The PDK used here is ASAP7 with modified .lib files: the timing, capacitance and power values were changed, while the .lef, .gds and wire RC files are unchanged. All results below are for the modified .lib, and differ from what the original PDK gives.

[config.mk]
export PLATFORM = asap7
export DESIGN_NAME = ni_packetizer
export DESIGN_NICKNAME = d
export VERILOG_FILES = /design/src/rtl/noc_pkg.sv /design/src/rtl/ni_fifo.sv /design/src/rtl/ni_packetizer.sv
export SDC_FILE = /design/constraint.sdc
export NUM_CORES = 1
export LEC_CHECK = 0
export ABC_AREA = 1
export BUFFER_PORTS_ARGS = -buffer_cell BUFx2_ASAP7_75t_R
export CORE_AREA = 1.2 1.2 22.7 16.5
export CORNER = WC
export DETAILED_ROUTE_END_ITERATION = 10
export DIE_AREA = 0 0 23.9 17.7
export SYNTH_ARGS = -nofsm -noshare
export SYNTH_HDL_FRONTEND = slang
export SYNTH_SLANG_ARGS = --single-unit
export TNS_END_PERCENT = 50
export WC_NLDM_LIB_FILES = /design/modified/asap7sc7p5t_AO_RVT_SS_nldm_211120.lib /design/modified/asap7sc7p5t_INVBUF_RVT_SS_nldm_220122.lib /design/modified/asap7sc7p5t_OA_RVT_SS_nldm_211120.lib /design/modified/asap7sc7p5t_SIMPLE_RVT_SS_nldm_211120.lib /design/modified/asap7sc7p5t_SEQ_RVT_SS_nldm_220123.lib
[constraint.sdc]
# times in ps, capacitances in fF
create_clock -name clk -period 550 [get_ports clk]
set_input_delay 110 -clock clk [delete_from_list [all_inputs] [get_ports clk]]
set_output_delay 110 -clock clk [all_outputs]
set_load 5 [all_outputs]
[src/rtl/noc_pkg.sv]
// Shared flit-level definitions for the NI transmit path: widths, markers, FSM states.
package noc_pkg;

  localparam int FLIT_W = 8;
  localparam int NODE_W = 2;

  localparam logic [5:0]        HEAD_MARK = 6'b101111;
  localparam logic [FLIT_W-1:0] TRAILER   = 8'hFF;

  typedef enum logic [2:0] {IDLE, HEAD, BODY, TRAIL, CSUM} tx_state_t;

  // Payload bytes that could be mistaken for a head or trailer flit on the wire.
  function automatic logic is_illegal_body(input logic [FLIT_W-1:0] b);
    return (b == TRAILER) || (b[7:2] == HEAD_MARK);
  endfunction

endpackage

[src/rtl/ni_fifo.sv]
// Synchronous payload FIFO with first-word-fall-through read data and an occupancy count.
module ni_fifo #(
  parameter int DEPTH = 8,
  parameter int WIDTH = 8
) (
  input  logic                     clk,
  input  logic                     rst,
  input  logic                     wr,
  input  logic                     rd,
  input  logic [WIDTH-1:0]         din,
  output logic [WIDTH-1:0]         dout,
  output logic [$clog2(DEPTH):0]   count,
  output logic                     full,
  output logic                     empty
);

  localparam int AW = $clog2(DEPTH);

  logic [WIDTH-1:0] mem_q [DEPTH];
  logic [AW-1:0]    wr_ptr_q;
  logic [AW-1:0]    rd_ptr_q;
  logic [AW:0]      count_q;
  logic             do_wr_s;
  logic             do_rd_s;

  assign full    = (count_q == (AW+1)'(DEPTH));
  assign empty   = (count_q == '0);
  assign do_wr_s = wr && !full;
  assign do_rd_s = rd && !empty;
  assign dout    = mem_q[rd_ptr_q];
  assign count   = count_q;

  always_ff @(posedge clk) begin
    if (do_wr_s) begin
      mem_q[wr_ptr_q] <= din;
    end
  end

  // Pointers wrap naturally because DEPTH is a power of two.
  always_ff @(posedge clk) begin
    if (!rst) begin
      wr_ptr_q <= '0;
      rd_ptr_q <= '0;
      count_q  <= '0;
    end else begin
      if (do_wr_s) wr_ptr_q <= wr_ptr_q + 1'b1;
      if (do_rd_s) rd_ptr_q <= rd_ptr_q + 1'b1;
      case ({do_wr_s, do_rd_s})
        2'b10:   count_q <= count_q + 1'b1;
        2'b01:   count_q <= count_q - 1'b1;
        default: count_q <= count_q;
      endcase
    end
  end

endmodule

[src/rtl/ni_packetizer.sv]
// NI transmit packetizer: buffers payload, then emits head / body / trailer flits.
// Optional NI_CHECKSUM_EN inserts an XOR checksum flit before the trailer.
module ni_packetizer
  import noc_pkg::*;
#(
  parameter logic [NODE_W-1:0] NODE_ID    = 2'd0,
  parameter int                FIFO_DEPTH = 8,
  parameter int                MAX_BODY   = 8,
  parameter int                LEN_W      = 4
) (
  input  logic              clk,
  input  logic              rst,
  input  logic [FLIT_W-1:0] data_in,
  input  logic              data_wr,
  output logic              data_full,
  input  logic              core_req,
  input  logic [NODE_W-1:0] core_dest,
  input  logic [LEN_W-1:0]  core_len,
  output logic              core_ack,
  input  logic              noc_ready,
  output logic [FLIT_W-1:0] flit_out,
  output logic              flit_valid,
  output logic              busy,
  output logic              pkt_sent,
  output logic              err
);

  localparam int CW = $clog2(FIFO_DEPTH) + 1;

  tx_state_t         state_q;
  logic [NODE_W-1:0] dest_q;
  logic [LEN_W-1:0]  len_q;
  logic [LEN_W-1:0]  remaining_q;
  logic [LEN_W-1:0]  remaining_d;
  logic [FLIT_W-1:0] flit_out_q;
  logic              flit_valid_q;
  logic              core_ack_q;
  logic              pkt_sent_q;
  logic              err_q;
`ifdef NI_CHECKSUM_EN
  logic [6:0]        csum_q;
`endif

  logic [FLIT_W-1:0] fifo_dout_s;
  logic [CW-1:0]     fifo_count_s;
  logic              fifo_full_s;
  logic              fifo_empty_s;
  logic              push_s;
  logic              pop_s;
  logic              xfer_s;
  logic              bad_byte_s;
  logic              req_bad_s;
  logic              req_ok_s;

  assign bad_byte_s  = data_wr && (fifo_full_s || is_illegal_body(data_in));
  assign push_s      = data_wr && !fifo_full_s && !is_illegal_body(data_in);
  assign xfer_s      = flit_valid_q && noc_ready;
  assign remaining_d = remaining_q - 1'b1;
  assign req_bad_s   = (core_dest == NODE_ID) || (int'(core_len) > MAX_BODY);
  assign req_ok_s    = int'(fifo_count_s) >= int'(core_len);
  // The byte being presented next is popped in the same edge that loads it into flit_out.
  assign pop_s = xfer_s && !fifo_empty_s &&
                 (((state_q == HEAD) && (len_q != '0)) ||
                  ((state_q == BODY) && (remaining_d != '0)));

  ni_fifo #(.DEPTH(FIFO_DEPTH), .WIDTH(FLIT_W)) u_fifo (
    .clk   (clk),
    .rst   (rst),
    .wr    (push_s),
    .rd    (pop_s),
    .din   (data_in),
    .dout  (fifo_dout_s),
    .count (fifo_count_s),
    .full  (fifo_full_s),
    .empty (fifo_empty_s)
  );

  // Packet FSM with registered flit and handshake outputs.
  always_ff @(posedge clk) begin
    if (!rst) begin
      state_q      <= IDLE;
      dest_q       <= '0;
      len_q        <= '0;
      remaining_q  <= '0;
      flit_out_q   <= 8'h00;
      flit_valid_q <= 1'b0;
      core_ack_q   <= 1'b0;
      pkt_sent_q   <= 1'b0;
      err_q        <= 1'b0;
`ifdef NI_CHECKSUM_EN
      csum_q       <= 7'd0;
`endif
    end else begin
      core_ack_q <= 1'b0;
      pkt_sent_q <= 1'b0;
      err_q      <= bad_byte_s;
      case (state_q)
        IDLE: begin
          // Skip the cycle right after an ack so a still-high request is not consumed twice.
          if (core_req && !core_ack_q) begin
            if (req_bad_s) begin
              core_ack_q <= 1'b1;
              err_q      <= 1'b1;
            end else if (req_ok_s) begin
              dest_q       <= core_dest;
              len_q        <= core_len;
              core_ack_q   <= 1'b1;
              flit_out_q   <= {HEAD_MARK, core_dest};
              flit_valid_q <= 1'b1;
              state_q      <= HEAD;
`ifdef NI_CHECKSUM_EN
              csum_q       <= 7'd0;
`endif
            end
          end
        end
        HEAD: begin
          if (xfer_s) begin
            if (len_q == '0) begin
`ifdef NI_CHECKSUM_EN
              flit_out_q <= {1'b0, csum_q};
              state_q    <= CSUM;
`else
              flit_out_q <= TRAILER;
              state_q    <= TRAIL;
`endif
            end else begin
              flit_out_q  <= fifo_dout_s;
              remaining_q <= len_q;
              state_q     <= BODY;
`ifdef NI_CHECKSUM_EN
              csum_q      <= csum_q ^ fifo_dout_s[6:0];
`endif
            end
          end
        end
        BODY: begin
          if (xfer_s) begin
            remaining_q <= remaining_d;
            if (remaining_d != '0) begin
              flit_out_q <= fifo_dout_s;
`ifdef NI_CHECKSUM_EN
              csum_q     <= csum_q ^ fifo_dout_s[6:0];
`endif
            end else begin
`ifdef NI_CHECKSUM_EN
              flit_out_q <= {1'b0, csum_q};
              state_q    <= CSUM;
`else
              flit_out_q <= TRAILER;
              state_q    <= TRAIL;
`endif
            end
          end
        end
        CSUM: begin
          if (xfer_s) begin
            flit_out_q <= TRAILER;
            state_q    <= TRAIL;
          end
        end
        TRAIL: begin
          if (xfer_s) begin
            flit_valid_q <= 1'b0;
            pkt_sent_q   <= 1'b1;
            state_q      <= IDLE;
          end
        end
        default: begin
          flit_valid_q <= 1'b0;
          state_q      <= IDLE;
        end
      endcase
    end
  end

  assign data_full  = fifo_full_s;
  assign busy       = (state_q != IDLE);
  assign flit_out   = flit_out_q;
  assign flit_valid = flit_valid_q;
  assign core_ack   = core_ack_q;
  assign pkt_sent   = pkt_sent_q;
  assign err        = err_q;

endmodule

[asap7_excerpts/config.mk]
# Excerpt of asap7/config.mk
# A value set with ?= is a default, which the design's own settings replace.
export DONT_USE_CELLS          = *x1p*_ASAP7* *xp*_ASAP7*
export DONT_USE_CELLS          += SDF* ICG*
export IO_PLACER_H             ?= M4
export IO_PLACER_V             ?= M5
export MIN_ROUTING_LAYER       ?= M2
export MIN_CLK_ROUTING_LAYER   ?= M4
export MAX_ROUTING_LAYER       ?= M7
[asap7_excerpts/tech.lef]
# Excerpt of asap7/lef/asap7_tech_1x_201209.lef
LAYER M2
  TYPE ROUTING ;
  DIRECTION HORIZONTAL ;
  WIDTH 0.018 ;
  PITCH 0.045 0.036 ;
END M2
LAYER M3
  TYPE ROUTING ;
  DIRECTION VERTICAL ;
  PITCH 0.036 ;
  WIDTH 0.018 ;
END M3
LAYER M4
  TYPE ROUTING ;
  DIRECTION HORIZONTAL ;
  PITCH 0.048 ;
  WIDTH 0.024 ;
END M4
LAYER M5
  TYPE ROUTING ;
  DIRECTION VERTICAL ;
  PITCH 0.048 ;
  WIDTH 0.024 ;
END M5
LAYER M6
  TYPE ROUTING ;
  DIRECTION HORIZONTAL ;
  PITCH 0.064 ;
  WIDTH 0.032 ;
END M6
LAYER M7
  TYPE ROUTING ;
  DIRECTION VERTICAL ;
  PITCH 0.064 ;
  WIDTH 0.032 ;
  TYPE ROUTING ;
  DIRECTION VERTICAL ;
END M7
# Excerpt of asap7/lef/asap7sc7p5t_28_R_1x_220121a.lef
SITE asap7sc7p5t
  CLASS CORE ;
  SIZE 0.054 BY 0.270 ;
END asap7sc7p5t
[asap7_excerpts/setRC.tcl]
# Excerpt of asap7/setRC.tcl
# Resistance in kohm and capacitance in fF, per um of wire. Final timing uses extracted values instead.
set_layer_rc -layer M2 -resistance 4.62311E-02 -capacitance 1.84542E-01
set_layer_rc -layer M3 -resistance 3.63251E-02 -capacitance 1.53955E-01
set_layer_rc -layer M4 -resistance 2.03083E-02 -capacitance 1.89434E-01
set_layer_rc -layer M5 -resistance 1.93005E-02 -capacitance 1.71593E-01
set_layer_rc -layer M6 -resistance 1.18619E-02 -capacitance 1.76146E-01
set_layer_rc -layer M7 -resistance 1.25311E-02 -capacitance 1.47030E-01
set_wire_rc -signal -resistance 3.23151E-02 -capacitance 1.73323E-01
set_wire_rc -clock -resistance 5.13971E-02 -capacitance 1.44549E-01
[asap7_excerpts/modified/cells.lib]
/* modified .lib (not the original values) */
/* Excerpt of the modified library that the flow read. Cells: for some kinds of gate, the type with
   the most total area after synthesis of run 1. Some cells of the worst setup path after layout of
   run 1 are included. Delay tables are given for some arcs of that path, cut to the rows and
   columns near its slews and loads. Of an arc's conditions, only those that set its delay on the
   path are kept. Further tables are examples, with their first few index points only. All files
   have the units and conditions of the first. Other cells, attributes and tables are omitted. */
/* /design/modified/asap7sc7p5t_AO_RVT_SS_nldm_211120.lib (modified) */
library (asap7sc7p5t_AO_RVT_SS_nldm_211120) {
  delay_model : table_lookup;
  capacitive_load_unit (1,ff);
  leakage_power_unit : "1pW";
  time_unit : "1ps";
  voltage_unit : "1V";
  nom_voltage : 0.63;
  lu_table_template (delay_template_7x7_x1) {
    variable_1 : input_net_transition;
    variable_2 : total_output_net_capacitance;
  }
  power_lut_template (power_template_7x7_x1) {
    variable_1 : input_transition_time;
    variable_2 : total_output_net_capacitance;
  }
  cell (AOI21x1_ASAP7_75t_R) {
    area : 0.11664;
    leakage_power () {
      value : 2532.28;
    }
    pin (Y) {
      direction : output;
      function : "(!A1 * !B) + (!A2 * !B)";
      max_capacitance : 23.04;
      timing () {
        related_pin : "A2";
        timing_sense : negative_unate;
        timing_type : combinational;
        cell_fall (delay_template_7x7_x1) {
          index_1 ("40, 80, 160, 320");
          index_2 ("1.44, 2.88, 5.76, 11.52");
          values ( \
            "22.3156, 29.3564, 41.9325, 66.6335", \
            "29.1333, 37.5927, 52.057, 77.4275", \
            "38.5658, 49.7948, 67.8735, 97.1582", \
            "51.2653, 66.6616, 90.6892, 127.689" \
          );
        }
      }
      internal_power () {
        related_pin : "B";
        when : "(!A1 * !A2)";
        rise_power (power_template_7x7_x1) {
          index_1 ("5, 10, 20");
          index_2 ("0.36, 0.72, 1.44");
          values ( \
            "0.160522, 0.162487, 0.164399", \
            "0.157755, 0.158798, 0.161503", \
            "0.154562, 0.155589, 0.156784" \
          );
        }
      }
    }
    pin (A1) {
      direction : input;
      capacitance : 1.15298;
    }
    pin (A2) {
      direction : input;
      capacitance : 0.991594;
    }
    pin (B) {
      direction : input;
      capacitance : 1.19431;
    }
  }
}
/* /design/modified/asap7sc7p5t_INVBUF_RVT_SS_nldm_220122.lib (modified) */
library (asap7sc7p5t_INVBUF_RVT_SS_nldm_211120) {
  lu_table_template (delay_template_7x7_x1) {
    variable_1 : input_net_transition;
    variable_2 : total_output_net_capacitance;
  }
  cell (BUFx6f_ASAP7_75t_R) {
    area : 0.1458;
    leakage_power () {
      value : 10183.9;
    }
    pin (Y) {
      direction : output;
      function : "A";
      max_capacitance : 184.32;
      timing () {
        related_pin : "A";
        timing_sense : positive_unate;
        timing_type : combinational;
        cell_rise (delay_template_7x7_x1) {
          index_1 ("5, 10");
          index_2 ("2.88, 5.76");
          values ( \
            "22.3815, 26.5102", \
            "24.4546, 28.6536" \
          );
        }
      }
    }
    pin (A) {
      direction : input;
      capacitance : 1.16401;
    }
  }
  cell (INVx1_ASAP7_75t_R) {
    area : 0.04374;
    leakage_power () {
      value : 671.8;
    }
    pin (Y) {
      direction : output;
      function : "!A";
      max_capacitance : 46.08;
    }
    pin (A) {
      direction : input;
      capacitance : 0.567191;
    }
  }
  cell (INVx2_ASAP7_75t_R) {
    area : 0.05832;
    pin (Y) {
      direction : output;
      function : "!A";
      max_capacitance : 92.16;
      timing () {
        related_pin : "A";
        timing_sense : negative_unate;
        timing_type : combinational;
        cell_fall (delay_template_7x7_x1) {
          index_1 ("40, 80");
          index_2 ("1.44, 2.88, 5.76, 11.52");
          values ( \
            "12.9863, 17.3528, 23.9477, 34.6021", \
            "17.5306, 23.7355, 32.9129, 46.2399" \
          );
        }
      }
    }
    pin (A) {
      direction : input;
      capacitance : 1.08717;
    }
  }
}
/* /design/modified/asap7sc7p5t_OA_RVT_SS_nldm_211120.lib (modified) */
library (asap7sc7p5t_OA_RVT_SS_nldm_211120) {
  lu_table_template (delay_template_7x7_x1) {
    variable_1 : input_net_transition;
    variable_2 : total_output_net_capacitance;
  }
  cell (OAI21x1_ASAP7_75t_R) {
    area : 0.11664;
    leakage_power () {
      value : 2558.34;
    }
    pin (Y) {
      direction : output;
      function : "(!A1 * !A2) + (!B)";
      max_capacitance : 46.08;
      timing () {
        related_pin : "A2";
        timing_sense : negative_unate;
        timing_type : combinational;
        cell_rise (delay_template_7x7_x1) {
          index_1 ("10, 20, 40");
          index_2 ("2.88, 5.76, 11.52");
          values ( \
            "31.1028, 49.9247, 87.4593", \
            "33.7009, 52.6191, 90.2102", \
            "39.0086, 57.828, 95.4429" \
          );
        }
      }
    }
    pin (A1) {
      direction : input;
      capacitance : 1.29558;
    }
    pin (A2) {
      direction : input;
      capacitance : 1.1017;
    }
    pin (B) {
      direction : input;
      capacitance : 1.47113;
    }
  }
}
/* /design/modified/asap7sc7p5t_SIMPLE_RVT_SS_nldm_211120.lib (modified) */
library (asap7sc7p5t_SIMPLE_RVT_SS_nldm_211120) {
  lu_table_template (delay_template_7x7_x1) {
    variable_1 : input_net_transition;
    variable_2 : total_output_net_capacitance;
  }
  power_lut_template (power_template_7x7_x1) {
    variable_1 : input_transition_time;
    variable_2 : total_output_net_capacitance;
  }
  cell (AND2x2_ASAP7_75t_R) {
    area : 0.08748;
    leakage_power () {
      value : 2913.41;
    }
    pin (Y) {
      direction : output;
      function : "(A * B)";
      max_capacitance : 92.16;
      internal_power () {
        related_pin : "B";
        rise_power (power_template_7x7_x1) {
          index_1 ("5, 10");
          index_2 ("1.44, 2.88");
          values ( \
            "0.0749779, 0.0782449", \
            "0.074061, 0.0771115" \
          );
        }
      }
    }
    pin (A) {
      direction : input;
      capacitance : 0.54147;
    }
    pin (B) {
      direction : input;
      capacitance : 0.593369;
    }
  }
  cell (AND3x1_ASAP7_75t_R) {
    area : 0.08748;
    pin (Y) {
      direction : output;
      function : "(A * B * C)";
      max_capacitance : 46.08;
      timing () {
        related_pin : "A";
        timing_sense : positive_unate;
        timing_type : combinational;
        cell_rise (delay_template_7x7_x1) {
          index_1 ("20, 40, 80");
          index_2 ("0.72, 1.44");
          values ( \
            "26.1971, 30.4233", \
            "30.4165, 34.6294", \
            "36.903, 41.2312" \
          );
        }
      }
    }
    pin (A) {
      direction : input;
      capacitance : 0.663888;
    }
    pin (B) {
      direction : input;
      capacitance : 0.618471;
    }
    pin (C) {
      direction : input;
      capacitance : 0.617515;
    }
  }
  cell (FAx1_ASAP7_75t_R) {
    area : 0.20412;
    leakage_power () {
      value : 3104;
    }
    pin (CON) {
      direction : output;
      function : "(!A * !B) + (!A * !CI) + (!B * !CI)";
      max_capacitance : 46.08;
      timing () {
        related_pin : "CI";
        timing_sense : negative_unate;
        timing_type : combinational;
        when : "(!A * B)";
        cell_rise (delay_template_7x7_x1) {
          index_1 ("20, 40");
          index_2 ("1.44, 2.88");
          values ( \
            "46.521, 67.4159", \
            "53.2454, 74.3525" \
          );
        }
      }
    }
    pin (SN) {
      direction : output;
      function : "(A * B * !CI) + (A * !B * CI) + (!A * B * CI) + (!A * !B * !CI)";
      max_capacitance : 46.08;
    }
    pin (A) {
      direction : input;
      capacitance : 1.79912;
    }
    pin (B) {
      direction : input;
      capacitance : 1.96855;
    }
    pin (CI) {
      direction : input;
      capacitance : 1.49383;
    }
  }
  cell (NAND2x1_ASAP7_75t_R) {
    area : 0.08748;
    leakage_power () {
      value : 1121.89;
    }
    pin (Y) {
      direction : output;
      function : "(!A) + (!B)";
      max_capacitance : 46.08;
      timing () {
        related_pin : "A";
        timing_sense : negative_unate;
        timing_type : combinational;
        cell_rise (delay_template_7x7_x1) {
          index_1 ("40, 80");
          index_2 ("0.72, 1.44");
          values ( \
            "22.1788, 26.6852", \
            "29.9457, 36.0963" \
          );
        }
      }
    }
    pin (A) {
      direction : input;
      capacitance : 1.23012;
    }
    pin (B) {
      direction : input;
      capacitance : 1.22951;
    }
  }
  cell (NOR2x1_ASAP7_75t_R) {
    area : 0.08748;
    leakage_power () {
      value : 1771.81;
    }
    pin (Y) {
      direction : output;
      function : "(!A * !B)";
      max_capacitance : 46.08;
      timing () {
        related_pin : "A";
        timing_sense : negative_unate;
        timing_type : combinational;
        cell_rise (delay_template_7x7_x1) {
          index_1 ("5, 10");
          index_2 ("0.72, 1.44, 2.88");
          values ( \
            "15.3392, 20.4543, 30.5729", \
            "17.1345, 22.2875, 32.4477" \
          );
        }
      }
    }
    pin (A) {
      direction : input;
      capacitance : 1.25047;
    }
    pin (B) {
      direction : input;
      capacitance : 1.27102;
    }
  }
  cell (OR3x1_ASAP7_75t_R) {
    area : 0.08748;
    leakage_power () {
      value : 1249.81;
    }
    pin (Y) {
      direction : output;
      function : "(A) + (B) + (C)";
      max_capacitance : 46.08;
      timing () {
        related_pin : "A";
        timing_sense : positive_unate;
        timing_type : combinational;
        cell_rise (delay_template_7x7_x1) {
          index_1 ("5, 10");
          index_2 ("0.72, 1.44, 2.88");
          values ( \
            "15.4006, 19.3022, 26.7783", \
            "16.7968, 20.7175, 28.2289" \
          );
        }
      }
    }
    pin (A) {
      direction : input;
      capacitance : 0.642539;
    }
    pin (B) {
      direction : input;
      capacitance : 0.597757;
    }
    pin (C) {
      direction : input;
      capacitance : 0.598366;
    }
  }
}
/* /design/modified/asap7sc7p5t_SEQ_RVT_SS_nldm_220123.lib (modified) */
library (asap7sc7p5t_SEQ_RVT_SS_nldm_220123) {
  lu_table_template (delay_template_7x7) {
    variable_1 : input_net_transition;
    variable_2 : total_output_net_capacitance;
  }
  power_lut_template (passive_power_template_7x1) {
    variable_1 : input_transition_time;
  }
  cell (DFFHQNx1_ASAP7_75t_R) {
    area : 0.2916;
    leakage_power () {
      value : 4124.19;
    }
    pin (QN) {
      direction : output;
      function : "IQN";
      max_capacitance : 46.08;
      timing () {
        related_pin : "CLK";
        timing_sense : non_unate;
        timing_type : rising_edge;
        cell_fall (delay_template_7x7) {
          index_1 ("20, 40");
          index_2 ("1.44, 2.88, 5.76");
          values ( \
            "88.4664, 102.464, 122.85", \
            "95.772, 109.772, 130.162" \
          );
        }
      }
    }
    pin (CLK) {
      direction : input;
      capacitance : 0.571697;
      internal_power () {
        when : "(!D * !QN)";
        fall_power (passive_power_template_7x1) {
          index_1 ("5, 10");
          values ( \
            "0.248216, 0.247059" \
          );
        }
      }
    }
    pin (D) {
      direction : input;
      capacitance : 0.671649;
    }
    ff (IQN,IQNN) {
      clocked_on : "CLK";
      next_state : "!D";
    }
  }
}
# results with the modified .lib
* Cells and area after synthesis of run 1, for the excerpt's cell types
** Cells by type
- DFFHQNx1 :: count 99, area 28.868 um2
- AOI21x1 :: count 67, area 7.815 um2
- AND2x2 :: count 89, area 7.786 um2
- NAND2x1 :: count 89, area 7.786 um2
- OAI21x1 :: count 63, area 7.348 um2
- INVx1 :: count 67, area 2.931 um2
- AND3x1 :: count 32, area 2.799 um2
- OR3x1 :: count 22, area 1.925 um2
- BUFx6f :: count 12, area 1.750 um2
- INVx2 :: count 4, area 0.233 um2
- FAx1 :: count 1, area 0.204 um2
- NOR2x1 :: count 1, area 0.087 um2
- other types (15) :: count 90, area 9.973 um2
- all cells :: count 636, area 79.505 um2

* Worst setup path after layout of run 1, arc by arc
Extracted parasitics: loads include the wires, and delays are computed at the effective capacitance, not at the whole load.
** Launch
- Path type :: register to register
- Clock arrival at the launching flip-flop :: 89.5 ps
** Arc by arc
- DFFHQNx1 :: arc CLK -> QN, transitions rise -> fall, input wire delay 0.0 ps, slew at the input 33.4 ps, load 2.06 fF, arc delay 99.4 ps
- INVx1 :: arc A -> Y, transitions fall -> rise, input wire delay 0.1 ps, slew at the input 50.8 ps, load 4.71 fF, arc delay 39.6 ps
- NAND2x1 :: arc B -> Y, transitions rise -> fall, input wire delay 0.4 ps, slew at the input 59.8 ps, load 1.95 fF, arc delay 24.0 ps
- OAI21x1 :: arc A2 -> Y, transitions fall -> rise, input wire delay 0.1 ps, slew at the input 28.1 ps, load 5.00 fF, arc delay 49.4 ps
- AOI21x1 :: arc A2 -> Y, transitions rise -> fall, input wire delay 0.9 ps, slew at the input 87.4 ps, load 4.73 fF, arc delay 47.7 ps
- NAND2x1 :: arc B -> Y, transitions fall -> rise, input wire delay 0.9 ps, slew at the input 63.3 ps, load 2.49 fF, arc delay 35.8 ps
- INVx2 :: arc A -> Y, transitions rise -> fall, input wire delay 0.2 ps, slew at the input 43.2 ps, load 3.64 fF, arc delay 19.6 ps
- FAx1 :: arc CI -> CON, transitions fall -> rise, input wire delay 0.2 ps, slew at the input 21.8 ps, load 2.62 fF, arc delay 64.2 ps
- FAx1 :: arc CON -> SN, transitions rise -> fall, input wire delay 0.0 ps, slew at the input 117.2 ps, load 1.29 fF, arc delay 50.1 ps
- NAND2x1 :: arc A -> Y, transitions fall -> rise, input wire delay 0.1 ps, slew at the input 75.5 ps, load 0.79 fF, arc delay 29.6 ps
- AND3x1 :: arc A -> Y, transitions rise -> rise, input wire delay 0.1 ps, slew at the input 30.6 ps, load 0.70 fF, arc delay 28.3 ps
** End of the path
- Arrival :: 580.3 ps
- Required time :: 619.3 ps
- Path slack :: 39.0 ps

# results with the modified .lib
==> reports/results.md, run 1 <==
| Result | This run |
|:---|:---|
| Type of origin of the critical path | register |
| Number of hold violations in the final report | 0 |
| Hold path depth | 2 |
| PnR Total Power | 380 uW |
| Standard cell core area | 324 sq um |
| Highest ir drop seen on vdd | 0.00201 V |
| Iter 0 DRT Violations | 67 |
| Final Net Count | 689 |
| Worst setup EP type | register |
| Clock edge transition at the registers on the reported setup and hold paths | 33 ps |
| RSZ-0062 raised after global routing | false |
| Count of mapped cells out of synthesis | 636 |
| Pin count of the biggest net entering global routing | 33 |
| CTS Root Buffer Type | BUFx8 |
| Global-route usage over all layers | 0.0453 |
| Mean number of vias per cell | 6.51 |
| Worst Path Max Fanout | 6 |
| Die Footprint | 423 sq um |
| Vert. Die Dim | 17.7 um |
| Largest family of logic cells by synthesized area | simple AND/OR/NAND/NOR gates |
| R2r worst-path depth | 9 |
| Number of vias after detailed routing | 5,113 |
| Sequential standard cell area | 28.9 sq um |
| Number of hold-repair buffers added at the cts stage | 0 |
| Post-route minimum period | 511 ps |
| Resized Gates After CTS | 0 |
| Final setup violation count | 0 |
| Final std cells w/o fill | 786 |
| Number of nets produced by synthesis | 656 |
| Die Span X | 23.9 um |
| Antenna Violating Nets Remaining | 0 |
| GRT Residual Overflow | 0 |
| # Post-CTS Setup Buffers | 0 |
| Clock tree from TritonCTS | built |
| Arrival time at the worst endpoint | 580 ps |
| Total iterations of the first detailed-routing run | 3 |
| Number of port buffers | 32 |
| Count of antenna diodes in the layout | 0 |
| Leading cell type by number of instances after synthesis | DFFHQNx1 |
| Library cell occupying the most area in the post-synthesis netlist | DFFHQNx1 |
| Simple-gate area share of the yosys netlist | 0.287 |
| Drt wl/cell | 1.98 um |
| Post-synth ARST share | 0 |
| Final worst hold slack | 56.4 ps |
| Wire length of the first global-routing pass | 2440 um |
| Starting utilization of the core area | 0.245 |
| Outcome | complete, no violations |
| Reported max-cap violation count | 0 |
| Power Density | 4390 nW/um^2 |
| Number of clock sinks seen by CTS | 99 |
| Number of rows in the core area | 56 |
| Sequential fraction of the synthesis area | 0.363 |
| Post-Route Skew | 5.98 ps |
| Commonest cells post-synth | DFFHQNx1, AND2x2, NAND2x1, AOI21x1, INVx1 |
| Register-to-Register Setup Slack | 39 ps |
| Setup total negative slack | 0 ps |
| Post-Syn Area per Cell | 0.125 sq um |
| Number of remaining DRC errors | 0 |
| Area of the multi-input gates | 43.5 sq um |
| Maximum achievable frequency | 1960 MHz |
| Count of warnings emitted by yosys | 1 |
| Origin of the worst min-delay path | data_wr |
| Via count of the first global-routing pass | 4,625 |
| Number of slew-limit violations in the final report | 0 |
| Post-detail-place hpwl | 1160 um |
| Placed standard-cell area | 83.7 sq um |
| Synthesized-area fraction occupied by ao, oa, aoi and oai cells | 0.257 |
| Post-route cell area | 86.5 sq um |
| Worst endpoint required time | 619 ps |
| Largest cells by area after synthesis | DFFHQNx1, AOI21x1, AND2x2 |
| Number of distinct library cells after synthesis | 27 |
| I/O pin count | 33 |
| Bufs on Longest Clock Path | 2 |
| Critical R2R Capture | u_fifo.count[1]$_SDFFE_PN0P_ |
| Class of the worst hold path | primary input to register |
| Number of cells in the design after placement | 770 |
| WS Path Type | register to register |
| FF-to-FF Start | remaining_q[0]$_SDFFE_PN0P_ |
| Maximum level of the CTS H-tree | 3 |
| Total of flip-flops plus latches after synthesis | 99 |
| Area share of fa/ha/maj cells after synthesis | 0.00257 |
| Number of buffers added by the clock tree synthesis step | 9 |
| Pleak | 1.47 uW |
| Top-area cell type share of the netlist area | 0.363 |
| Proportion of layout cells with a drive suffix above 1 | 0.288 |
| Synth-to-layout area growth | 8.82% |
| Synth Flop Type | DFFHQNx1 |
| Post-synthesis instance area | 79.5 sq um |
| Crit share post-route | 0.929 |
| Max transition margin | 0.185 |
| Hold Path Sink | err$_SDFF_PN0_ |
| Number of fill cells | 1,445 |
| Slew @ Worst Pin | 261 ps |
| Routed wire length | 1560 um |
| Xor/xnor cell area share of the yosys netlist | 0 |
| Later-pin clock latency in the skew report | 91 ps |
| Routability congestion estimate | 0.546 |
[cell usage in the layout (no fill, tap or decap), drive strengths merged, types with 3 or more instances in the layout]
| cell type | synthesis | layout |
|---|---|---|
| AOI211 | 14 | 14 |
| OA21 | 11 | 11 |
| OAI21 | 63 | 63 |
| OR2 | 3 | 3 |
| NAND2 | 93 | 93 |
| BUF | 40 | 74 |
| AND3 | 33 | 33 |
| OR3 | 23 | 23 |
| AOI21 | 67 | 67 |
| INV | 71 | 74 |
| NAND3 | 8 | 8 |
| AO21 | 17 | 17 |
| AND2 | 89 | 89 |
| DFFHQN | 99 | 99 |
[worst max-delay path by stage]
stage	start	end	depth (start not counted)	slack, ps
after floorplan	data_in[0]	u_fifo.count[1]$_SDFFE_PN0P_	9	47
after global placement	remaining_q[0]$_SDFFE_PN0P_	u_fifo.count[1]$_SDFFE_PN0P_	9	53
after detailed placement	remaining_q[0]$_SDFFE_PN0P_	u_fifo.count[1]$_SDFFE_PN0P_	9	47
after CTS	remaining_q[0]$_SDFFE_PN0P_	u_fifo.count[1]$_SDFFE_PN0P_	9	44
after global routing	remaining_q[0]$_SDFFE_PN0P_	u_fifo.count[1]$_SDFFE_PN0P_	9	23
final	remaining_q[0]$_SDFFE_PN0P_	u_fifo.count[1]$_SDFFE_PN0P_	9	39
[cell type report]
class                      count  share of cell area
clock buffer                  12              0.0266
clock inverter                 4             0.00590
multi-input combinational    426               0.503
sequential                    99               0.334
tap                          112              0.0377
timing repair buffer          62              0.0563
inverter                      71              0.0367
[report_power, final]
group	total, uW	switching [uW]	internal, uW	leakage (uW)
sequential	138	21.2	116	0.392
combinational	110	74.8	34.4	0.989
clock	132	68.8	62.9	0.0856
total	380	165	213	1.47
[sequential cells by signal, indices dropped and copies added (netlist names), 2 cells and up, named ones only]
signal / count
remaining_q: 4
flit_out: 8
u_fifo.rd_ptr_q: 3
u_fifo.mem_q: 64
u_fifo.count: 4
u_fifo.wr_ptr_q: 3
len_q: 4
state_q: 2
[per-stage QoR]
| step | setup slack, ps | utilization |
|---|---|---|
| finish | 39.0 | 0.267 |
| global route | 22.7 | 0.267 |
| CTS | 43.5 | 0.267 |
| detailed placement | 46.7 | 0.258 |
| global placement | 52.7 | 0.258 |
| floorplan | 47.1 | - |
[critical path, stage by stage (launching register included)]
cell	delay, ps
DFFHQNx1	99
INVx1	40
NAND2x1	24
OAI21x1	49
AOI21x1	48
NAND2x1	36
INVx2	20
FAx1	114
NAND2x1	30
AND3x1	28
[cell families after synthesis]
kind of cell,after synthesis
buffers and inverters,111
and+or+nand+nor,251
adders and majority gates,1
AOI/OAI and AO/OA,174
DFF,99
[metal layers]
layer,global-route usage,vias up,routed length [um]
M7,0,-,0
M6,0,0,0
M5,0.0110,0,36
M4,0.0145,31,112
M3,0.0759,172,659
M2,0.122,2788,749
M1,-,2122,-
Power figures use the tool's default switching activity.
==> run 2, diff against run 1 <==
- ABC_AREA: 1 -> 0
- CORE_AREA: 1.2 1.2 22.7 16.5 -> 1.2 1.2 21.6 15.7
- DIE_AREA: 0 0 23.9 17.7 -> 0 0 22.8 16.9
# results with the modified .lib
==> run 2 against run 1 <==
Effect of this change: count of clock-buffer cells in the layout did not move; routed wire length fell by 10%; die area fell by 8.9%; setup slack got worse by 5.4 ps; largest power group unchanged; critical path depth fell by 4; largest cell class unchanged; register-to-register slack got worse by 4 ps; first-iteration DRC count rose by 54%; sequential share of layout area rose by 3.3 points; clock power rose by 6%.
==> reports/results.md, run 2 <==
| Result | This run | vs previous |
|:---|:---|:---|
| Net Sw Power | 135 uW | -18% |
| Crit share post-route | 0.939 | +0.00979 |
| Origin of the worst min-delay path | noc_ready |  |
| Highest ir drop seen on vdd | 0.00133 V | -34% |
| Max FFs per register | 64 | unchanged |
| Wire length of the first global-routing pass | 2150 um | -12% |
| Max transition margin | 0.278 | +0.0930 |
| Net Sw Frac | 0.382 | -0.0527 |
| Maximum level of the CTS H-tree | 3 | unchanged |
| Number of nets produced by synthesis | 580 | -12% |
| Iter 0 DRT Violations | 103 | +54% |
| Pin count of the biggest net entering global routing | 32 | -3.0% |
| Post-route minimum period | 516 ps | +5.38 ps |
| Top library cells by usage in the layout, fill and taps aside | DFFHQNx1, AO21x1, NOR2x1 |  |
| Later-pin clock latency in the skew report | 114 ps | +22 ps |
| Worst Path Max Fanout | 5 | -1 |
| Power Density | 4500 nW/um^2 | +2.6% |
| Post-detail-place hpwl | 1030 um | -11% |
| # Post-CTS Setup Buffers | 0 | unchanged |
| PnR Total Power | 354 uW | -6.7% |
| Antenna Violating Nets Remaining | 0 | unchanged |
| Vert. Die Dim | 16.9 um | -4.5% |
| Proportion of layout cells with a drive suffix above 1 | 0.329 | +0.0416 |
| Cell chain of the critical path | NAND3x1 > BUFx2 > OR2x2 > INVx1 > BUFx2 |  |
| Routability congestion estimate | 0.545 | -0.24% |
| Worst endpoint required time | 440 ps | -179 ps |
| GRT Residual Overflow | 0 | unchanged |
| Pleak | 1.35 uW | -7.7% |
| Maximum achievable frequency | 1940 MHz | -1.0% |
| Startpoint of the most critical setup path | u_fifo.count[1]$_SDFFE_PN0P_ |  |
| Number of distinct library cells after synthesis | 37 | +37% |
| Number of remaining DRC errors | 0 | unchanged |
| Number of hold violations in the final report | 0 | unchanged |
| GRT M4 Usage | 0.0114 | -0.00309 |
| Peak-usage layer in the global routing report | M2 |  |
| Synth-to-layout area growth | 10.2% |  |
| Top-area cell type share of the netlist area | 0.404 | +0.0410 |
| Number of buffers added by the clock tree synthesis step | 9 | unchanged |
| Slew @ Worst Pin | 231 ps | -29.8 ps |
| Clock power share | 0.394 | +0.047 |
| Type of origin of the critical path | register |  |
| Clock tree from TritonCTS | built |  |
| Die Footprint | 385 sq um | -8.9% |
| Mean number of vias per cell | 6.76 | +3.9% |
| Post-synthesis instance area | 71.4 sq um | -10% |
| Final worst hold slack | 40.9 ps | -15.5 ps |
| Class of the worst hold path | primary input to register |  |
| Setup total negative slack | 0 ps | unchanged |
| Via count of the first global-routing pass | 4,105 | -11% |
| Final core utilization | 0.270 | +0.00329 |
| Reg power frac | 0.399 | +0.037 |
| Critical path buffer and inverter count | 3 | +1 |
| Synth Flop Type | DFFHQNx1 |  |
| Final Net Count | 613 | -11% |
| Post-Syn Area per Cell | 0.128 sq um | +2.1% |
| Outcome | complete, no violations |  |
| Sequential fraction of the synthesis area | 0.404 | +0.0410 |
| Count of antenna diodes in the layout | 0 | unchanged |
| Resized Gates After CTS | 0 | unchanged |
| Number of port buffers | 32 | unchanged |
| Kind of cell adding the most delay to the critical path | flip-flops |  |
| WS Path Type | register to primary output |  |
| FF-to-FF Start | len_q[3]$_SDFFE_PN0P_ |  |
| Post-synth ARST share | 0 | unchanged |
| Part of the total power dissipated in combinational logic | 0.207 | -0.083 |
| Starting utilization of the core area | 0.245 | about the same |
| Largest cells by area after synthesis | DFFHQNx1, AO21x1, NOR2x1 |  |
| Delay contributed by the slowest stage of the critical path | 129 ps | +15 ps |
| Count of mapped cells out of synthesis | 560 | -12% |
| Count of warnings emitted by yosys | 1 | unchanged |
| Reported max-cap violation count | 0 | unchanged |
| Routed wire length | 1400 um | -10% |
| Standard cell core area | 291 sq um | -10% |
| Die Span X | 22.8 um | -4.6% |
| Post-Route Skew | 9.70 ps | +3.71 ps |
| Placed standard-cell area | 75.4 sq um | -10% |
| Number of hold-repair buffers added at the cts stage | 0 | unchanged |
| Crit path max-delay cell type | DFFHQNx1 |  |
| Worst setup EP type | primary output |  |
| Total iterations of the first detailed-routing run | 4 | +1 |
| Clock edge transition at the registers on the reported setup and hold paths | 59 ps | +26 ps |
| Most flop-heavy register | u_fifo.mem_q |  |
| Arrival time at the worst endpoint | 406 ps | -174 ps |
| Bufs on Longest Clock Path | 2 | unchanged |
| Global-route usage over all layers | 0.0440 | -0.00132 |
| CTS Root Buffer Type | BUFx4 |  |
| RSZ-0062 raised after global routing | false |  |
| Global Route M2 Usage | 0.120 | -0.00256 |
| Commonest non-fill, non-tap cell in the layout | DFFHQNx1 |  |
| Most Frequent Cell on Critical Path | BUFx2 |  |
| Number of vias after detailed routing | 4,758 | -6.9% |
| Commonest cells post-synth | DFFHQNx1, AO21x1, NOR2x1, INVx1, NAND2x1 |  |
| Number of clock sinks seen by CTS | 99 | unchanged |
| Post-route cell area | 78.7 sq um | -9.0% |
| Internal | 218 uW | +2.1% |
| Number of fill cells | 1,321 | -8.6% |
| Final setup violation count | 0 | unchanged |
| Total of flip-flops plus latches after synthesis | 99 | unchanged |
| Global Route M3 Usage | 0.0714 | -0.00451 |
| I/O pin count | 33 | unchanged |
| Drt wl/cell | 1.99 um | +0.46% |
| Library cell occupying the most area in the post-synthesis netlist | DFFHQNx1 |  |
| Leading cell type by number of instances after synthesis | DFFHQNx1 |  |
| Number of rows in the core area | 53 | -5.4% |
| Number of slew-limit violations in the final report | 0 | unchanged |
run 2: cell count changes after synthesis, moves of 11 or more:
cell      change
AND2x2       -70
AOI21x1      -63
NOR2x1       +58
AO21x1       +54
OAI21x1      -53
OA211x2      +38
NAND2x1      -33
OA21x2       +27
AND3x1       -17
AOI211x1     -14
OR3x1        -14
INVx1        -11
run 2: final cells by class:
class / count / area (sq um) / share of cell area
well taps: 106 / 3.09 / 0.0393
inverters: 57 / 3.00 / 0.0382
clock inverters: 4 / 1.12 / 0.0143
clock buffers: 12 / 2.23 / 0.0283
multi-input cells: 359 / 35.2 / 0.447
repair buffers: 67 / 5.18 / 0.0658
flip-flops and latches: 99 / 28.9 / 0.367
run 2: stage by stage:
step,setup WS [ps],std cells
detailed placement,37.9,688
global placement,42.4,688
finish,33.6,704
floorplan,0.674,560
CTS,34.1,704
global route,15.8,704
run 2: cells by family (layout without fill, tap and decap cells):
family / Yosys count / in the layout / share of synthesized area
AO/OA/AOI/OAI: 167 / 167 / 0.239
XOR/XNOR: 5 / 5 / 0.0112
adder cells (fa/ha/maj): 1 / 1 / 0.00286
buffers and inverters: 102 / 140 / 0.105
flip-flops: 99 / 99 / 0.404
AND/OR/NAND/NOR: 186 / 186 / 0.238
run 2: path summary, 6_finish.rpt:
| check | slack (ps) | depth (start not counted) | end |
|---|---|---|---|
| max | 34 | 5 | data_full |
| min | 41 | 3 | flit_valid$_SDFFE_PN0P_ |
| max reg2reg | 35 | 9 | u_fifo.count[2]$_SDFFE_PN0P_ |
| min reg2reg | 102 | 2 | register |
run 2: worst register-to-register path: cells and delay by family (launching register included):
kind	cells	stage delay (ps)
AND/OR/NAND/NOR	5	206
flip-flops	1	118
AO/OA/AOI/OAI	2	99
adder cells (fa/ha/maj)	1	46
buffers and inverters	1	23
run 2: power groups by stage:
stage               clock [uW]  combinational [uW]  sequential (uW)
floorplan                    0                66.7              143
global placement             0                72.7              145
detailed placement           0                73.1              145
CTS                        141                73.5              141
global route               146                77.8              143
finish                     140                73.4              141
run 2: metal layers:
layer	routed length [um]	vias up	share of wire
M7	0	-	0
M6	0	0	0
M5	45	0	0.032
M4	73	34	0.052
M3	565	175	0.40
M2	716	2612	0.51
M1	-	1937	-
==> run 3, diff against run 2 <==
- GPL_TIMING_DRIVEN: unset -> 1
- RECOVER_POWER: unset -> 100
- SKIP_LAST_GASP: unset -> 1
# results with the modified .lib
==> run 3 against run 2 <==
Effect of this change: non-clock buffer count unchanged; combinational power barely moved; maximum frequency down 2.1%; highest routed layer unchanged; utilization shrank 0.055 points; via count grew 0.25%; setup slack got worse by 11 ps; sequential power barely moved; clock power about the same; final area down 0.20%; flip-flop and latch count unchanged.
==> reports/results.md, run 3 (synthesis gave the netlist of run 2 again) <==
| Result | This run | vs previous |
|:---|:---|:---|
| Outcome | complete, no violations |  |
| Worst endpoint required time | 663 ps | +223 ps |
| Type of origin of the critical path | register |  |
| PnR Total Power | 354 uW | about the same |
| Final worst hold slack | 40.6 ps | -0.254 ps |
| Number of hold violations in the final report | 0 | unchanged |
| Top library cells by usage in the layout, fill and taps aside | DFFHQNx1, AO21x1, BUFx2 |  |
| Arrival time at the worst endpoint | 641 ps | +235 ps |
| Wire length of the first global-routing pass | 2150 um | unchanged |
| Worst Path Max Fanout | 16 | +11 |
| Number of clock sinks seen by CTS | 99 | unchanged |
| Delay contributed by the slowest stage of the critical path | 129 ps | about the same |
| Post-placement setup slack | 37.9 ps | unchanged |
| CTS Root Buffer Type | BUFx4 |  |
| Number of vias after detailed routing | 4,770 | +0.25% |
| Most flop-heavy register | u_fifo.mem_q |  |
| Die Span X | 22.8 um | unchanged |
| Reg power frac | 0.399 | about the same |
| Number of buffers added by the clock tree synthesis step | 9 | unchanged |
| Iter 0 DRT Violations | 90 | -13% |
| Via count of the first global-routing pass | 4,105 | unchanged |
| Bufs on Longest Clock Path | 2 | unchanged |
| Commonest non-fill, non-tap cell in the layout | DFFHQNx1 |  |
| Final core utilization | 0.270 | -0.000551 |
| Number of rows in the core area | 53 | unchanged |
| Setup ws final | 22.3 ps | -11.3 ps |
| Crit share post-route | 0.959 | +0.0205 |
| I/O pin count | 33 | unchanged |
| Cell chain of the critical path | NAND3x1 > OA21x2 > AND2x2 > BUFx2 > AND4x1 > BUFx2 > NOR2x1 > AO21x1 |  |
| Number of slew-limit violations in the final report | 0 | unchanged |
| Routability congestion estimate | 0.545 | unchanged |
| Maximum achievable frequency | 1900 MHz | -2.1% |
| Later-pin clock latency in the skew report | 114 ps | about the same |
| Slew @ Worst Pin | 232 ps | +1.48 ps |
| Internal | 218 uW | about the same |
| Register-to-Register Setup Slack | 22 ps | -12 ps |
| Global-route usage over all layers | 0.0440 | unchanged |
| Maximum level of the CTS H-tree | 3 | unchanged |
| Antenna Violating Nets Remaining | 0 | unchanged |
| Clock power share | 0.395 | about the same |
| Die Footprint | 385 sq um | unchanged |
| Synth-to-layout area growth | 9.96% |  |
| GRT Residual Overflow | 0 | unchanged |
| Post-route minimum period | 528 ps | +11.3 ps |
| Number of fill cells | 1,318 | -0.23% |
| Clock tree from TritonCTS | built |  |
| Mean number of vias per cell | 6.78 | +0.25% |
| Highest ir drop seen on vdd | 0.00138 V | +4.2% |
| Starting utilization of the core area | 0.245 | unchanged |
| Reported max-cap violation count | 0 | unchanged |
| Number of port buffers | 32 | unchanged |
| Count of antenna diodes in the layout | 0 | unchanged |
| Clock edge transition at the registers on the reported setup and hold paths | 60 ps | about the same |
| Max FFs per register | 64 | unchanged |
| Part of the total power dissipated in combinational logic | 0.207 | about the same |
| Kind of cell adding the most delay to the critical path | simple AND/OR/NAND/NOR gates |  |
| Standard cell core area | 291 sq um | unchanged |
| Net Sw Power | 135 uW | about the same |
| Net Sw Frac | 0.382 | about the same |
| Post-detail-place hpwl | 1030 um | unchanged |
| Max transition margin | 0.274 | -0.00464 |
| Critical path buffer and inverter count | 2 | -1 |
| Class of the worst hold path | primary input to register |  |
| Pin count of the biggest net entering global routing | 32 | unchanged |
| Power Density | 4510 nW/um^2 | +0.18% |
| Drt wl/cell | 1.99 um | about the same |
| Post-Route Skew | 9.50 ps | -0.200 ps |
| Final setup violation count | 0 | unchanged |
| Worst setup EP type | register |  |
| Setup total negative slack | 0 ps | unchanged |
| Number of remaining DRC errors | 0 | unchanged |
| Most Frequent Cell on Critical Path | BUFx2 |  |
| Number of hold-repair buffers added at the cts stage | 0 | unchanged |
| Crit path max-delay cell type | DFFHQNx1 |  |
| # Post-CTS Setup Buffers | 0 | unchanged |
| Pleak | 1.34 uW | -1.2% |
| Final Net Count | 613 | unchanged |
| Resized Gates After CTS | 0 | unchanged |
| Total iterations of the first detailed-routing run | 4 | unchanged |
| RSZ-0062 raised after global routing | false |  |
| Routed wire length | 1400 um | about the same |
| Proportion of layout cells with a drive suffix above 1 | 0.328 | -0.00167 |
| WS Path Type | register to register |  |
| Vert. Die Dim | 16.9 um | unchanged |
## run 3: final timing paths
kind,start,to,cells past startpoint
min,noc_ready,flit_valid$_SDFFE_PN0P_,3
min reg2reg,u_fifo.rd_ptr_q[1]$_SDFFE_PN0P_,register,2
max reg2reg,u_fifo.count[1]$_SDFFE_PN0P_,u_fifo.mem_q[6][6]$_DFFE_PP_,8
max,u_fifo.count[1]$_SDFFE_PN0P_,u_fifo.mem_q[6][6]$_DFFE_PP_,8
## run 3: metrics by stage
stage          cells  cell area (sq um)
2_1_floorplan    560               71.6
3_3_place_gp     688               75.4
3_5_place_dp     688               75.4
4_1_cts          704               78.7
5_1_grt          704               78.6
6_report         704               78.6
## run 3: per-layer routing
layer | wire length [um] | vias to the layer above | track usage | share of wire
M1 | - | 1937 | - | -
M2 | 718 | 2630 | 0.120 | 0.51
M3 | 564 | 169 | 0.0714 | 0.40
M4 | 73 | 34 | 0.0114 | 0.052
M5 | 45 | 0 | 0.0137 | 0.032
M6 | 0 | 0 | 0 | 0
M7 | 0 | - | 0 | 0
## run 3: tightest hold or removal path: cells and delay by family
family	cells	cell delay, ps
buffers and inverters	1	29
AO/OA/AOI/OAI	2	45
## run 3: cell type report
type,instances,area (sq um),share of cell area
Clock buffer,12,2.23,0.0284
Clock inverter,4,1.12,0.0143
Inverter,57,3.00,0.0382
Multi-Input combinational cell,359,35.2,0.448
Sequential cell,99,28.9,0.368
Tap cell,106,3.09,0.0393
Timing Repair Buffer,67,5.03,0.0640
## run 3: power by group through the flow
stage	combinational [uW]	clock [uW]	sequential, uW
floorplan	66.7	0	143
CTS	73.5	141	141
detailed placement	73.1	0	145
global placement	72.7	0	145
global route	77.6	146	143
finish	73.2	140	141
